File: config.mk
export PLATFORM = ihp-sg13g2
export DESIGN_NAME = fetch_unit
export DESIGN_NICKNAME = d
export VERILOG_FILES = /design/src/rtl/fetch_unit.sv
export SDC_FILE = /design/constraint.sdc
export NUM_CORES = 1
export LEC_CHECK = 0
export BUFFER_PORTS_ARGS = -buffer_cell sg13g2_buf_2
export CORE_MARGIN = 20
export CORE_UTILIZATION = 48
export CTS_BUF_LIST = sg13g2_buf_16
export DETAILED_ROUTE_END_ITERATION = 10
export PLACE_DENSITY = 0.86
export SETUP_SLACK_MARGIN = 0.4
export SLEW_MARGIN = 20
export SYNTH_ARGS = -nofsm -noshare
export SYNTH_HDL_FRONTEND = slang
export SYNTH_SLANG_ARGS = --single-unit
File: constraint.sdc
create_clock -name CLK_i -period 1.42 [get_ports CLK_i]
set_input_delay 0.071 -clock CLK_i [delete_from_list [all_inputs] [get_ports CLK_i]]
set_output_delay 0.071 -clock CLK_i [all_outputs]
set_load 0.05 [all_outputs]
File: src/rtl/fetch_unit.sv
// Instruction-fetch stage: PC register, imem read request, stall hold buffer, redirect and halt.
// Optional FETCH_PERF_EN adds fetch_count_o / redirect_count_o performance counters.
module fetch_unit #(
    parameter logic [31:0] PC_INIT = 32'h0000_0000
) (
    input  logic        CLK_i,
    input  logic        nRST_i,
    input  logic        ihit_i,
    input  logic [31:0] imemload_i,
    output logic        imemREN_o,
    output logic [31:0] imemaddr_o,
    output logic [31:0] instruction_o,
    output logic [31:0] next_imemaddr_o,
    output logic        fetch_valid_o,
    input  logic        stall_i,
    input  logic        redirect_i,
    input  logic [31:0] redirect_addr_i,
    input  logic        halt_i
`ifdef FETCH_PERF_EN
    ,
    output logic [31:0] fetch_count_o,
    output logic [31:0] redirect_count_o
`endif
);

    typedef enum logic [1:0] {
        S_FETCH  = 2'd0,
        S_HOLD   = 2'd1,
        S_HALTED = 2'd2
    } state_t;

    state_t      state_q, state_d;
    logic [31:0] pc_q, pc_d;
    logic [31:0] hold_q, hold_d;
    logic [31:0] pc_plus4;
    logic [31:0] redirect_target;
    logic        unused_addr_bits;

    assign pc_plus4         = pc_q + 32'd4;
    assign redirect_target  = {redirect_addr_i[31:2], 2'b00};
    assign unused_addr_bits = ^redirect_addr_i[1:0];

    // Address outputs come from the PC register alone, never from this cycle's handshakes.
    assign imemaddr_o      = pc_q;
    assign next_imemaddr_o = pc_plus4;

    always_ff @(posedge CLK_i) begin
        if (!nRST_i) begin
            state_q <= S_FETCH;
            pc_q    <= PC_INIT;
            hold_q  <= 32'h0;
        end else begin
            state_q <= state_d;
            pc_q    <= pc_d;
            hold_q  <= hold_d;
        end
    end

    always_comb begin
        state_d       = state_q;
        pc_d          = pc_q;
        hold_d        = hold_q;
        imemREN_o     = 1'b0;
        instruction_o = 32'h0;
        fetch_valid_o = 1'b0;

        if (nRST_i) begin
            case (state_q)
                S_FETCH: begin
                    imemREN_o     = 1'b1;
                    instruction_o = imemload_i;
                    fetch_valid_o = ihit_i & ~stall_i & ~redirect_i & ~halt_i;
                    if (ihit_i && !stall_i) begin
                        pc_d = pc_plus4;
                    end else if (ihit_i && stall_i) begin
                        hold_d  = imemload_i;
                        state_d = S_HOLD;
                    end
                end
                S_HOLD: begin
                    instruction_o = hold_q;
                    fetch_valid_o = ~stall_i & ~redirect_i & ~halt_i;
                    if (!stall_i) begin
                        pc_d    = pc_plus4;
                        state_d = S_FETCH;
                    end
                end
                default: begin
                    state_d = S_HALTED;
                end
            endcase

            // Priority: halt over redirect over the normal stall/ihit flow above.
            if (state_q != S_HALTED) begin
                if (halt_i) begin
                    pc_d    = pc_q;
                    hold_d  = hold_q;
                    state_d = S_HALTED;
                end else if (redirect_i) begin
                    pc_d    = redirect_target;
                    hold_d  = 32'h0;
                    state_d = S_FETCH;
                end
            end
        end
    end

`ifdef FETCH_PERF_EN
    logic [31:0] fetch_count_q, fetch_count_d;
    logic [31:0] redirect_count_q, redirect_count_d;
    logic        redirect_taken;

    assign redirect_taken = nRST_i & redirect_i & ~halt_i & (state_q != S_HALTED);

    always_comb begin
        fetch_count_d    = fetch_count_q;
        redirect_count_d = redirect_count_q;
        if (fetch_valid_o) begin
            fetch_count_d = fetch_count_q + 32'd1;
        end
        if (redirect_taken) begin
            redirect_count_d = redirect_count_q + 32'd1;
        end
    end

    always_ff @(posedge CLK_i) begin
        if (!nRST_i) begin
            fetch_count_q    <= 32'h0;
            redirect_count_q <= 32'h0;
        end else begin
            fetch_count_q    <= fetch_count_d;
            redirect_count_q <= redirect_count_d;
        end
    end

    assign fetch_count_o    = fetch_count_q;
    assign redirect_count_o = redirect_count_q;
`endif

endmodule

File: ihp-sg13g2_excerpts/config.mk
# Excerpt of ihp-sg13g2/config.mk
# A value set with ?= is a default, which the design's own settings replace.
export DONT_USE_CELLS += \
sg13g2_lgcp_1 \
sg13g2_sighold \
sg13g2_slgcp_1 \
sg13g2_dfrbp_2
export CORE_MARGIN ?= 17.5
export PLACE_DENSITY ?= 0.65
export MIN_ROUTING_LAYER    ?= Metal2
export MAX_ROUTING_LAYER    ?= Metal5
File: ihp-sg13g2_excerpts/tech.lef
# Excerpt of ihp-sg13g2/lef/sg13g2_tech.lef
LAYER Metal2
  TYPE ROUTING ;
  DIRECTION VERTICAL ;
  PITCH 0.48 ;
  WIDTH 0.20 ;
END Metal2
LAYER Metal3
  TYPE ROUTING ;
  DIRECTION HORIZONTAL ;
  PITCH 0.42 ;
  WIDTH 0.20 ;
END Metal3
LAYER Metal4
  TYPE ROUTING ;
  DIRECTION VERTICAL ;
  PITCH 0.48 ;
  WIDTH 0.20 ;
END Metal4
LAYER Metal5
  TYPE ROUTING ;
  DIRECTION HORIZONTAL ;
  PITCH 0.42 ;
  WIDTH 0.20 ;
END Metal5
# Excerpt of ihp-sg13g2/lef/sg13g2_stdcell.lef
SITE CoreSite
  CLASS CORE ;
  SIZE 0.48 BY 3.78 ;
END CoreSite
File: ihp-sg13g2_excerpts/setRC.tcl
# Excerpt of ihp-sg13g2/setRC.tcl
# Resistance in kohm and capacitance in pF, per um of wire. Final timing uses extracted values instead.
set_layer_rc -layer Metal2 -resistance 2.53519E-03 -capacitance 1.69121E-04
set_layer_rc -layer Metal3 -resistance 1.54329E-03 -capacitance 1.82832E-04
set_layer_rc -layer Metal4 -resistance 6.31424E-04 -capacitance 1.66454E-04
set_layer_rc -layer Metal5 -resistance 6.84051E-04 -capacitance 8.57431E-05
set_wire_rc -signal -resistance 2.07259E-03 -capacitance 1.73072E-04
set_wire_rc -clock -resistance 2.48603E-03 -capacitance 1.44812E-04
File: ihp-sg13g2_excerpts/cells.lib
/* An excerpt, not the whole library; the values are those that the flow read. Cells: for some kinds
   of gate, the type with the most instances after synthesis (run 1). It also covers part of the
   worst setup path after synthesis (run 1). Some of that path's arcs have their delay table, in
   full. Other cells, attributes and tables are omitted. */
/* ihp-sg13g2/lib/sg13g2_stdcell_typ_1p20V_25C.lib */
library (sg13g2_stdcell_typ_1p20V_25C) {
  delay_model : table_lookup;
  capacitive_load_unit (1,pf);
  leakage_power_unit : "1pW";
  time_unit : "1ns";
  voltage_unit : "1V";
  nom_temperature : 25;
  nom_voltage : 1.2;
  operating_conditions (sg13g2_stdcell_typ_1p20V_25C) {
    process : 1;
    temperature : 25;
    voltage : 1.2;
  }
  lu_table_template (TIMING_DELAY_7x7ds1) {
    variable_1 : input_net_transition;
    variable_2 : total_output_net_capacitance;
  }
  cell (sg13g2_a21oi_1) {
    area : 9.072;
    cell_leakage_power : 114.477;
    pin (Y) {
      direction : "output";
      function : "!((A1*A2)+B1)";
      max_capacitance : 0.3;
    }
    pin (A1) {
      direction : "input";
      capacitance : 0.00301392;
      rise_capacitance : 0.00298592;
      fall_capacitance : 0.00304192;
    }
    pin (A2) {
      direction : "input";
      capacitance : 0.00304949;
      rise_capacitance : 0.00309582;
      fall_capacitance : 0.00300316;
    }
    pin (B1) {
      direction : "input";
      capacitance : 0.00287829;
      rise_capacitance : 0.0029488;
      fall_capacitance : 0.00280779;
    }
  }
  cell (sg13g2_dfrbpq_1) {
    area : 48.9888;
    cell_leakage_power : 510.516;
    pin (Q) {
      direction : "output";
      function : "IQ";
      max_capacitance : 0.3;
      timing () {
        related_pin : "CLK";
        timing_sense : non_unate;
        timing_type : rising_edge;
        cell_rise (TIMING_DELAY_7x7ds1) {
          index_1 ("0.0186, 0.0966, 0.174, 0.3294, 0.6408, 1.263, 2.5074");
          index_2 ("0.001, 0.0234, 0.039, 0.0648, 0.108, 0.18, 0.3");
          values ( \
            "0.156312, 0.221556, 0.264872, 0.336742, 0.456284, 0.655461, 0.98727", \
            "0.193883, 0.259702, 0.303134, 0.374646, 0.494267, 0.693571, 1.02603", \
            "0.219552, 0.28525, 0.328671, 0.400172, 0.519756, 0.718981, 1.05283", \
            "0.258003, 0.323679, 0.367198, 0.438686, 0.558207, 0.75734, 1.0894", \
            "0.313349, 0.378983, 0.422406, 0.494019, 0.613563, 0.812697, 1.14462", \
            "0.389671, 0.455303, 0.498808, 0.570266, 0.689911, 0.889149, 1.22102", \
            "0.492522, 0.55849, 0.601935, 0.673454, 0.793027, 0.992345, 1.32417" \
          );
        }
      }
    }
    pin (CLK) {
      direction : "input";
      capacitance : 0.00276968;
      rise_capacitance : 0.00296935;
      fall_capacitance : 0.00253673;
    }
    pin (D) {
      direction : "input";
      capacitance : 0.00141962;
      rise_capacitance : 0.00140953;
      fall_capacitance : 0.00142972;
    }
    pin (RESET_B) {
      direction : "input";
      capacitance : 0.00508666;
      rise_capacitance : 0.00509659;
      fall_capacitance : 0.00507838;
    }
    ff (IQ,IQN) {
      clear : "RESET_B'";
      clocked_on : "CLK";
      next_state : "D";
    }
  }
  cell (sg13g2_inv_1) {
    area : 5.4432;
    cell_leakage_power : 63.0032;
    pin (Y) {
      direction : "output";
      function : "!(A)";
      max_capacitance : 0.3;
    }
    pin (A) {
      direction : "input";
      capacitance : 0.00286745;
      rise_capacitance : 0.0029192;
      fall_capacitance : 0.00281571;
    }
  }
  cell (sg13g2_nand2_1) {
    area : 7.2576;
    cell_leakage_power : 81.2456;
    pin (Y) {
      direction : "output";
      function : "!(A*B)";
      max_capacitance : 0.3;
    }
    pin (A) {
      direction : "input";
      capacitance : 0.00288593;
      rise_capacitance : 0.00292764;
      fall_capacitance : 0.00284422;
    }
    pin (B) {
      direction : "input";
      capacitance : 0.00297812;
      rise_capacitance : 0.00309603;
      fall_capacitance : 0.0028602;
    }
  }
  cell (sg13g2_nor3_1) {
    area : 9.072;
    pin (Y) {
      direction : "output";
      function : "!(A+B+C)";
      max_capacitance : 0.3;
      timing () {
        related_pin : "C";
        timing_sense : negative_unate;
        timing_type : combinational;
        cell_rise (TIMING_DELAY_7x7ds1) {
          index_1 ("0.0186, 0.0966, 0.174, 0.3294, 0.6408, 1.263, 2.5074");
          index_2 ("0.001, 0.0234, 0.039, 0.0648, 0.108, 0.18, 0.3");
          values ( \
            "0.05497, 0.255903, 0.392517, 0.618077, 0.995398, 1.62475, 2.67217", \
            "0.079928, 0.28532, 0.42247, 0.648649, 1.02742, 1.6559, 2.70405", \
            "0.0963977, 0.315647, 0.452484, 0.678887, 1.0568, 1.68655, 2.73439", \
            "0.11943, 0.375461, 0.516709, 0.74326, 1.12112, 1.75048, 2.79877", \
            "0.152682, 0.473243, 0.633798, 0.873176, 1.25466, 1.88333, 2.93113", \
            "0.200094, 0.611651, 0.809913, 1.09075, 1.50509, 2.14683, 3.19143", \
            "0.268871, 0.802406, 1.05985, 1.41127, 1.91209, 2.6306, 3.7215" \
          );
        }
      }
    }
    pin (A) {
      direction : "input";
      capacitance : 0.00301098;
      rise_capacitance : 0.00297013;
      fall_capacitance : 0.00305182;
    }
    pin (B) {
      direction : "input";
      capacitance : 0.00302226;
      rise_capacitance : 0.00301265;
      fall_capacitance : 0.00303188;
    }
    pin (C) {
      direction : "input";
      capacitance : 0.00289876;
      rise_capacitance : 0.00297618;
      fall_capacitance : 0.00282134;
    }
  }
  cell (sg13g2_o21ai_1) {
    area : 9.072;
    cell_leakage_power : 126.64;
    pin (Y) {
      direction : "output";
      function : "!((A1+A2)*B1)";
      max_capacitance : 0.3;
    }
    pin (A1) {
      direction : "input";
      capacitance : 0.00337155;
      rise_capacitance : 0.00346418;
      fall_capacitance : 0.00327892;
    }
    pin (A2) {
      direction : "input";
      capacitance : 0.0033406;
      rise_capacitance : 0.00352754;
      fall_capacitance : 0.00315366;
    }
    pin (B1) {
      direction : "input";
      capacitance : 0.00320963;
      rise_capacitance : 0.00329962;
      fall_capacitance : 0.00311964;
    }
  }
  cell (sg13g2_xnor2_1) {
    area : 14.5152;
    pin (Y) {
      direction : "output";
      function : "!(A^B)";
      max_capacitance : 0.3;
      timing () {
        related_pin : "B";
        timing_sense : non_unate;
        timing_type : combinational;
        cell_rise (TIMING_DELAY_7x7ds1) {
          index_1 ("0.0186, 0.0966, 0.174, 0.3294, 0.6408, 1.263, 2.5074");
          index_2 ("0.001, 0.0234, 0.039, 0.0648, 0.108, 0.18, 0.3");
          values ( \
            "0.04714, 0.18021, 0.270233, 0.418857, 0.667403, 1.08137, 1.77114", \
            "0.0754391, 0.216223, 0.306536, 0.455278, 0.70431, 1.11826, 1.80917", \
            "0.0931871, 0.250497, 0.341779, 0.490536, 0.739384, 1.15429, 1.84316", \
            "0.117208, 0.310498, 0.410206, 0.56315, 0.812356, 1.22616, 1.91621", \
            "0.149833, 0.402467, 0.524303, 0.697577, 0.959387, 1.37655, 2.06584", \
            "0.191337, 0.52849, 0.685582, 0.903255, 1.20989, 1.66133, 2.36013", \
            "0.243792, 0.692733, 0.905899, 1.19166, 1.58563, 2.13011, 2.91259" \
          );
        }
      }
    }
    pin (A) {
      direction : "input";
      capacitance : 0.00562179;
      rise_capacitance : 0.00565498;
      fall_capacitance : 0.0055886;
    }
    pin (B) {
      direction : "input";
      capacitance : 0.00508831;
      rise_capacitance : 0.00510961;
      fall_capacitance : 0.00506701;
    }
  }
}
### Word level (Yosys, flattened, before mapping)

Cells that the tools add are included.

* input bits: 70
* logic and storage cells: 44
* output and inout port bits: 98
* memory bits (writable): 0
* bits in read-only memories: 0
* memories: 0
* latch bits: 0
* register bits after elaboration: 66

* divide/modulo/power cells: 0
* muxes and demuxes: 25
* bitwise gates (word level): 8
* equality and inequality tests: 3
* order comparisons: 0
* add/subtract/negate cells: 1
* multipliers: 0
* shift-type cells: 0
* reductions and logical operators: 4

Operators with widths (count)
* two-way mux 32 bit: 12
* case mux 32 bit (2 select lines): 2
* adder 32 x 3 -> 32 bit, second input constant: 1
* two-way mux 2 bit: 6
* AND 1 bit: 5
* != test 2 bit, second input constant: 2
* case mux 2 bit (2 select lines): 1
* two-way mux 1 bit: 3
* inverter 1 bit: 3
* == test 2 x 1 -> 1 bit, second input constant: 1
* logical AND 1 bit: 2
* zero test 2 bit: 1
* case mux 1 bit (2 select lines): 1
* zero test 1 bit: 1

### Depth between registers and ports, before layout

Gate-level depths: netlist (run 1).

* depth after elaboration: 7
* depth in mapped cells: 8

### Worst setup path before layout (run 1)

Ideal clock, no wire load.

* kind: reg-to-output
* start point: reg pc_q[20], in the netlist imemaddr_o[20]
* end point: out next_imemaddr_o[28]
* data arrival time: 1.656 ns
* cell stages (with the launch flop): 8
* path slack: -0.307 ns
* data required time: 1.349 ns
* cell sequence: dfrbpq_1 buf_16 and4_1 buf_8 nand4_1 nor3_1 nand3_1 xnor2_1

* cells in the longest elaborated chain, start to end: 1

RTL lines
* start: declaration: line 33 `logic [31:0] pc_q, pc_d;`
* start signal: assignment: line 54 `pc_q <= pc_d;`
* adder 32 x 3 -> 32 bit: line 39 `assign pc_plus4 = pc_q + 32'd4;`
* end: declaration: line 13 `output logic [31:0] next_imemaddr_o,`

No other way between the ends.

### Worst setup path in the final report (run 1)

* start point: reg pc_q[4], in the netlist imemaddr_o[4]
* end point: out next_imemaddr_o[28]

Same word-level chain as after synthesis.

### Use of the excerpt's cells after synthesis (run 1)

Instances and area
* nand2_1: count 92, area 667.7 um2
* dfrbpq_1: count 64, area 3135.3 um2
* inv_1: count 54, area 293.9 um2
* a21oi_1: count 47, area 426.4 um2
* o21ai_1: count 38, area 344.7 um2
* xnor2_1: count 25, area 362.9 um2
* nor3_1: count 18, area 163.3 um2
* types not in the excerpt (27): count 249, area 2767.4 um2
* all cells: count 587, area 8161.6 um2

### Cell delays on the worst setup path before layout (run 1)

Ideal clock, no wire load.

* kind: reg-to-output
* launch clock arrival: 0.0000 ns

Arcs
* dfrbpq_1: pins CLK -> Q, edges rise -> rise, input transition 0.0000 ns, load 0.0673 pF, arc delay 0.3347 ns
* buf_16: pins A -> X, edges rise -> rise, input transition 0.2792 ns, load 0.0260 pF, arc delay 0.1474 ns
* and4_1: pins B -> X, edges rise -> rise, input transition 0.0330 ns, load 0.0087 pF, arc delay 0.1617 ns
* buf_8: pins A -> X, edges rise -> rise, input transition 0.0634 ns, load 0.0174 pF, arc delay 0.0841 ns
* nand4_1: pins C -> Y, edges rise -> fall, input transition 0.0244 ns, load 0.0248 pF, arc delay 0.2704 ns
* nor3_1: pins C -> Y, edges fall -> rise, input transition 0.2984 ns, load 0.0031 pF, arc delay 0.1382 ns
* nand3_1: pins C -> Y, edges rise -> fall, input transition 0.1208 ns, load 0.0081 pF, arc delay 0.1335 ns
* xnor2_1: pins B -> Y, edges fall -> rise, input transition 0.1320 ns, load 0.0500 pF, arc delay 0.3861 ns

* data arrival time: 1.6560 ns
* data required time: 1.3490 ns
* path slack: -0.3070 ns

==> reports/qor.yml, run 1 <==
status: "finished, violations left"
violations: "max-fanout violations, negative setup slack"
drtIter0Drc: 804
pwr-share-comb_pct: 21.9
p_leak_nw: 304
internal_power_w: 0.00492
cts.sinks: 64
setup_ws_ns: -0.246
hold_class: "in -> reg"
grt_max_degree: 17
vias_per_cell: 7.09
antenna_found_initial: 0
placed_cell_area_sq_um: 10200
synth_seq_cells: 64
maxSlewViolCount: 0
synth_cells: 587
max_slew.worst_pin.slew_ns: 0.262
clock_skew_ns: 0.00806
initial_core_util_pct: 50.3
hold_buffers: 0
first_pass_iters: 5
areaGrowthSynthToFinish_pct: 78.8
synth_cell_types: 34
slew_headroom_pct: 89.6
p_per_area_nw_per_um2: 454
synth_ff_type: "dfrbpq_1"
wl_per_cell_um: 38.7
rows: 33
clock_path_buffers: 2
required_ns: 1.35
end_kind: "primary output"
maxCapViolations: 0
power_frac_seq_pct: 39.2
overflow: 0
sw_frac_of_total_pct: 25.8
tap_cells: 0
crit_path_max_fanout: 5
ios: 168
routed_wl_mm: 38.9
grt_pass1_wl_mm: 46.2
cts_made_buffers: 17
max_freq_mhz: 600
path_class: "reg -> out"
synthTopCellsByArea: "dfrbpq_1 (38%), nand2_1 (8.2%), a21oi_1 (5.2%), a22oi_1 (4.9%), xnor2_1 (4.4%)"
gp_congestion: 0.573
startpoint_type: "flop"
dieHeight_um: 170
ir_worst_vdd_uv: 12400
dp_hpwl_mm: 18.0
yosysSeqAreaShare_pct: 38.4
place_ws_ns: 0.0100
yosys_warnings: 1
hold_path_depth: 3
grt_pass1_vias: 6047
insertion_delay_ns: 0.22
port_buffers: 161
clkSlewWorstSetupHoldPaths_ns: 0.02
fin_crit_ns: 1.67
setup_violations: 45
cts-root-buf: "buf_16"
die_area_sq_um: 29000
fin_crit_sh_pct: 117
synth_top_cell_area_share_pct: 38.4
fin_cells: 1004
rsz0062_at_grt: "true"
core-area_sq_um: 16200
drcViolationCount: 0
hold_viol_final: 0
cts_tree: "done"
n_fill_cell: 373
htree_num_levels: 4
dp_cells: 835
num-nets-final: 1062
dr_total_vias: 7123
grt.total_usage_pct: 14.3
switching_power_w: 0.00171
ant_nets: 0
rr_worst_depth: 10
arrival_ns: 1.59
avgSynthCellArea_sq_um: 13.9
die_width_um: 170
drive_above_1_share_pct: 40.1
drv_fanout: 1
stdcell_area_sq_um: 14600
synth.largest_area_cell: "dfrbpq_1"
antenna_cells: 0
syn-cell-area_sq_um: 8160
p_clk_share_pct: 38.9
cells in the mapped netlist (12+ instances only):
| cell | instances |
|---|---|
| a221oi_1 | 16 |
| inv_1 | 54 |
| xnor2_1 | 25 |
| dfrbpq_1 | 64 |
| nor2_1 | 35 |
| o21ai_1 | 38 |
| a21oi_1 | 47 |
| and2_1 | 14 |
| nand4_1 | 12 |
| nor3_1 | 18 |
| buf_1 | 38 |
| nand2_1 | 92 |
| a22oi_1 | 37 |
stage by stage:
| step | total power, W | hold WS, ns | TNS [ns] | util, % |
|---|---|---|---|---|
| global route | 0.00674 | 0.0191 | -7.77 | 89.9 |
| finish | 0.00663 | 0.0407 | -5.28 | 89.9 |
| global placement | 0.00348 | 0.250 | 0 | 62.7 |
| CTS | 0.00632 | 0.0172 | -0.0428 | 85.1 |
| floorplan | 0.00323 | 0.158 | -1.51 | - |
| detailed placement | 0.00351 | 0.255 | 0 | 62.7 |
what timing repair did:
| action | in CTS | in global routing |
|---|---|---|
| pin swaps | 83 | 59 |
| setup buffers | 96 | 42 |
| setup endpoints to repair | 125 | 125 |
| gates resized for setup | 313 | 59 |
cell type report:
class | count | area (sq um) | area share, %
clock buffer | 17 | 771 | 5.28
clock inverter | 14 | 76.2 | 0.522
inverter | 54 | 319 | 2.19
multi-input combinational | 410 | 4570 | 31.3
sequential | 64 | 3170 | 21.7
tie | 68 | 494 | 3.38
timing repair buffer | 377 | 5200 | 35.6
layout by cell type (no fill, tap or decap), types with 3 or more instances in the layout:
| cell | count |
|---|---|
| nand2_2 | 14 |
| a21o_1 | 7 |
| dfrbpq_1 | 47 |
| nor4_1 | 3 |
| nand2_1 | 78 |
| inv_1 | 56 |
| buf_4 | 7 |
| nor3_1 | 7 |
| and4_1 | 6 |
| a21oi_1 | 12 |
| tiehi | 64 |
| xor2_1 | 4 |
| a22oi_1 | 37 |
| buf_1 | 121 |
| nand4_1 | 12 |
| mux2_1 | 3 |
| nor3_2 | 12 |
| buf_16 | 33 |
| nor2_1 | 22 |
| xnor2_1 | 25 |
| a221oi_1 | 16 |
| dfrbpq_2 | 17 |
| o21ai_1 | 38 |
| and2_1 | 12 |
| nand2b_1 | 9 |
| nor4_2 | 17 |
| tielo | 4 |
| inv_2 | 11 |
| nor2_2 | 13 |
| buf_2 | 138 |
| a21oi_2 | 35 |
| nand3_1 | 10 |
| buf_8 | 95 |
critical path: stages, from the launching register on:
cell and delay (ns):
dfrbpq_2 0.21, and4_2 0.26, nand4_1 0.17, buf_2 0.15
nor3_2 0.09, nand3_1 0.16, xnor2_1 0.20, buf_8 0.14
state kept, by name, summed over array words and instances, names as in the netlist:
register    cells
imemaddr_o     30
state_q         2
hold_q         32
power groups by stage:
stage	clock [W]	combinational, W	sequential [W]
4_1_cts	0.00248	0.00125	0.00259
5_1_grt	0.00263	0.00150	0.00260
2_1_floorplan	0	0.000533	0.00270
6_report	0.00258	0.00145	0.00260
3_5_place_dp	0	0.000893	0.00261
3_3_place_gp	0	0.000876	0.00261
final timing paths:
kind	startpoint	end	slack, ns
hold / removal	imemload_i[18]	hold_q[18]	0.04
setup / recovery	imemaddr_o[4]	next_imemaddr_o[28]	-0.25
hold reg to reg	hold_q[25]	hold_q[25]	0.31
setup reg to reg	imemaddr_o[4]	imemaddr_o[28]	-0.21
layer usage:
layer,track usage [%],vias to the layer above,wire length [um]
Metal1,-,2825,-
Metal3,18.2,907,13900
Metal2,38.9,3353,17000
Metal5,0,-,116
Metal4,3.28,38,7840
cells by family after synthesis:
| group | Yosys count | synth area share [%] |
|---|---|---|
| AO/OA/AOI/OAI | 145 | 18.3 |
| XOR/XNOR | 29 | 5.16 |
| buffers and inverters | 111 | 11.1 |
| flip-flops | 64 | 38.4 |
| multiplexers | 3 | 0.667 |
| other | 2 | 0.178 |
| AND/OR/NAND/NOR | 233 | 26.2 |
Note: power is estimated with default switching activity, not from simulation.
==> run 2, diff against run 1 <==
--- a/config.mk
+++ b/config.mk
@@ -7,10 +7,10 @@
 export LEC_CHECK = 0
 export BUFFER_PORTS_ARGS = -buffer_cell sg13g2_buf_2
 export CORE_MARGIN = 20
-export CORE_UTILIZATION = 48
+export CORE_UTILIZATION = 55
 export CTS_BUF_LIST = sg13g2_buf_16
 export DETAILED_ROUTE_END_ITERATION = 10
-export PLACE_DENSITY = 0.86
+export PLACE_DENSITY = 0.93
 export SETUP_SLACK_MARGIN = 0.4
 export SLEW_MARGIN = 20
 export SYNTH_ARGS = -nofsm -noshare
==> constraint.sdc (replaced) <==
create_clock -name CLK_i -period 1.95 [get_ports CLK_i]
set_input_delay 0.0975 -clock CLK_i [delete_from_list [all_inputs] [get_ports CLK_i]]
set_output_delay 0.0975 -clock CLK_i [all_outputs]
set_load 0.05 [all_outputs]
==> reports/qor.yml, run 2 (synthesis gave the netlist of run 1 again) <==
status: "finished, violations left"
violations: "max-fanout violations"
slew_headroom_pct: 85.3
startpoint_type: "flop"
ant_nets: 0
pwr-share-comb_pct: 16.0
hold_class: "in -> reg"
path_cells: "and4_2, nand4_1, buf_4, nor4_2, xnor2_1, buf_8"
p_leak_nw: 263
arrival_ns: 1.53
fin_crit_ns: 1.62
antenna_found_initial: 0
grt_pass1_wl_mm: 35.4
clock_skew_ns: 0.00860
initial_core_util_pct: 57.4
max_slew.worst_pin.slew_ns: 0.369
areaGrowthSynthToFinish_pct: 40.8
fin_tns_setup_ns: 0
largest_reg_flops: 32
drv_fanout: 1
clkSlewWorstSetupHoldPaths_ns: 0.02
htree_num_levels: 4
ir_worst_vdd_uv: 8540
rsz0062_at_grt: "true"
dp_hpwl_mm: 17.7
cp_slowest_stage_delay_ns: 0.25
cts_made_buffers: 17
end_kind: "primary output"
core-area_sq_um: 14200
holdWs_ns: 0.0631
regMostFlops: "hold_q"
required_ns: 1.85
switching_power_w: 0.00104
cp_top_family: "simple AND/OR/NAND/NOR gates"
layout_common_cells: "buf_2 (160), buf_1 (92), nand2_1 (86)"
drtIter0Drc: 561
ios: 168
path_class: "reg -> out"
grt_max_degree: 17
max_freq_mhz: 616
gp_congestion: 0.560
die_area_sq_um: 26200
grt.total_usage_pct: 11.8
vias_per_cell: 6.32
first_pass_iters: 4
sw_frac_of_total_pct: 23.6
p_total_w: 0.00440
fin_crit_sh_pct: 83.3
crit_path_max_fanout: 6
clock_path_buffers: 2
maxCapViolations: 0
num-nets-final: 957
final_common_cell: "buf_2"
drive_above_1_share_pct: 26.6
p_per_area_nw_per_um2: 383
internal_power_w: 0.00336
antenna_cells: 0
slowest_stage: "and4_2"
dieHeight_um: 162
routed_wl_mm: 25.4
grt_pass1_vias: 5091
port_buffers: 161
hold_viol_final: 0
dr_total_vias: 5687
wl_per_cell_um: 28.3
critPathBufInv: 2
overflow: 0
cts_tree: "done"
maxSlewViolCount: 0
drcViolationCount: 0
tap_cells: 0
insertion_delay_ns: 0.21
rows: 31
cts-root-buf: "buf_16"
p_clk_share_pct: 40.9
power_frac_seq_pct: 43.1
die_width_um: 162
setup_violations: 0
cts.sinks: 64
[run 2: path summary, 6_finish.rpt]
check,depth (start not counted),slack (ns),start,endpoint
max reg2reg,7,0.41,imemaddr_o[19],imemaddr_o[31]
min reg2reg,2,0.30,hold_q[3],hold_q[3]
min,3,0.06,imemload_i[3],hold_q[3]
max,6,0.33,imemaddr_o[19],next_imemaddr_o[30]
[run 2: final cells by class]
cell class	instances	area, sq um
multi-input cells	410	4190
clock inverters	15	81.6
flip-flops and latches	64	3160
clock buffers	17	771
inverters	54	294
tie cells	68	494
repair buffers	272	2510
fillers	557	2740
[run 2: worst reg2reg max path: stages, from the launching register on]
cell,delay (ns)
dfrbpq_2,0.21
and4_2,0.25
nand4_1,0.16
buf_4,0.13
nor4_2,0.22
buf_2,0.14
mux2_1,0.16
a221oi_1,0.14
[run 2: power by group through the flow]
stage | clock (W) | combinational [W] | sequential, W
final | 0.00180 | 0.000707 | 0.00190
after global routing | 0.00186 | 0.000749 | 0.00190
after CTS | 0.00180 | 0.000647 | 0.00190
after detailed placement | 0 | 0.000630 | 0.00191
after global placement | 0 | 0.000618 | 0.00191
after floorplan | 0 | 0.000382 | 0.00196
[run 2: per-stage QoR]
stage	util, %	instance area, sq um	worst slack (ns)	instances
2_1_floorplan	-	8670	0.324	653
3_3_place_gp	69.8	9940	0.379	813
3_5_place_dp	69.8	9940	0.308	813
4_1_cts	77.7	11100	0.397	866
5_1_grt	80.8	11500	0.260	900
6_report	80.8	11500	0.326	900
[run 2: routing by layer]
layer   global-route usage, %  routed length [um]  vias to the layer above
Metal5                      0                  23                        -
Metal4                   1.31                3360                        4
Metal3                   15.7                9470                      466
Metal2                   32.6               12600                     2610
Metal1                      -                   -                     2607
[run 2: what timing repair did]
action	CTS	global route
hold buffers	0	0
resized for setup	16	38
setup endpoints to repair	33	43
setup buffers	21	34
pin swaps	11	23
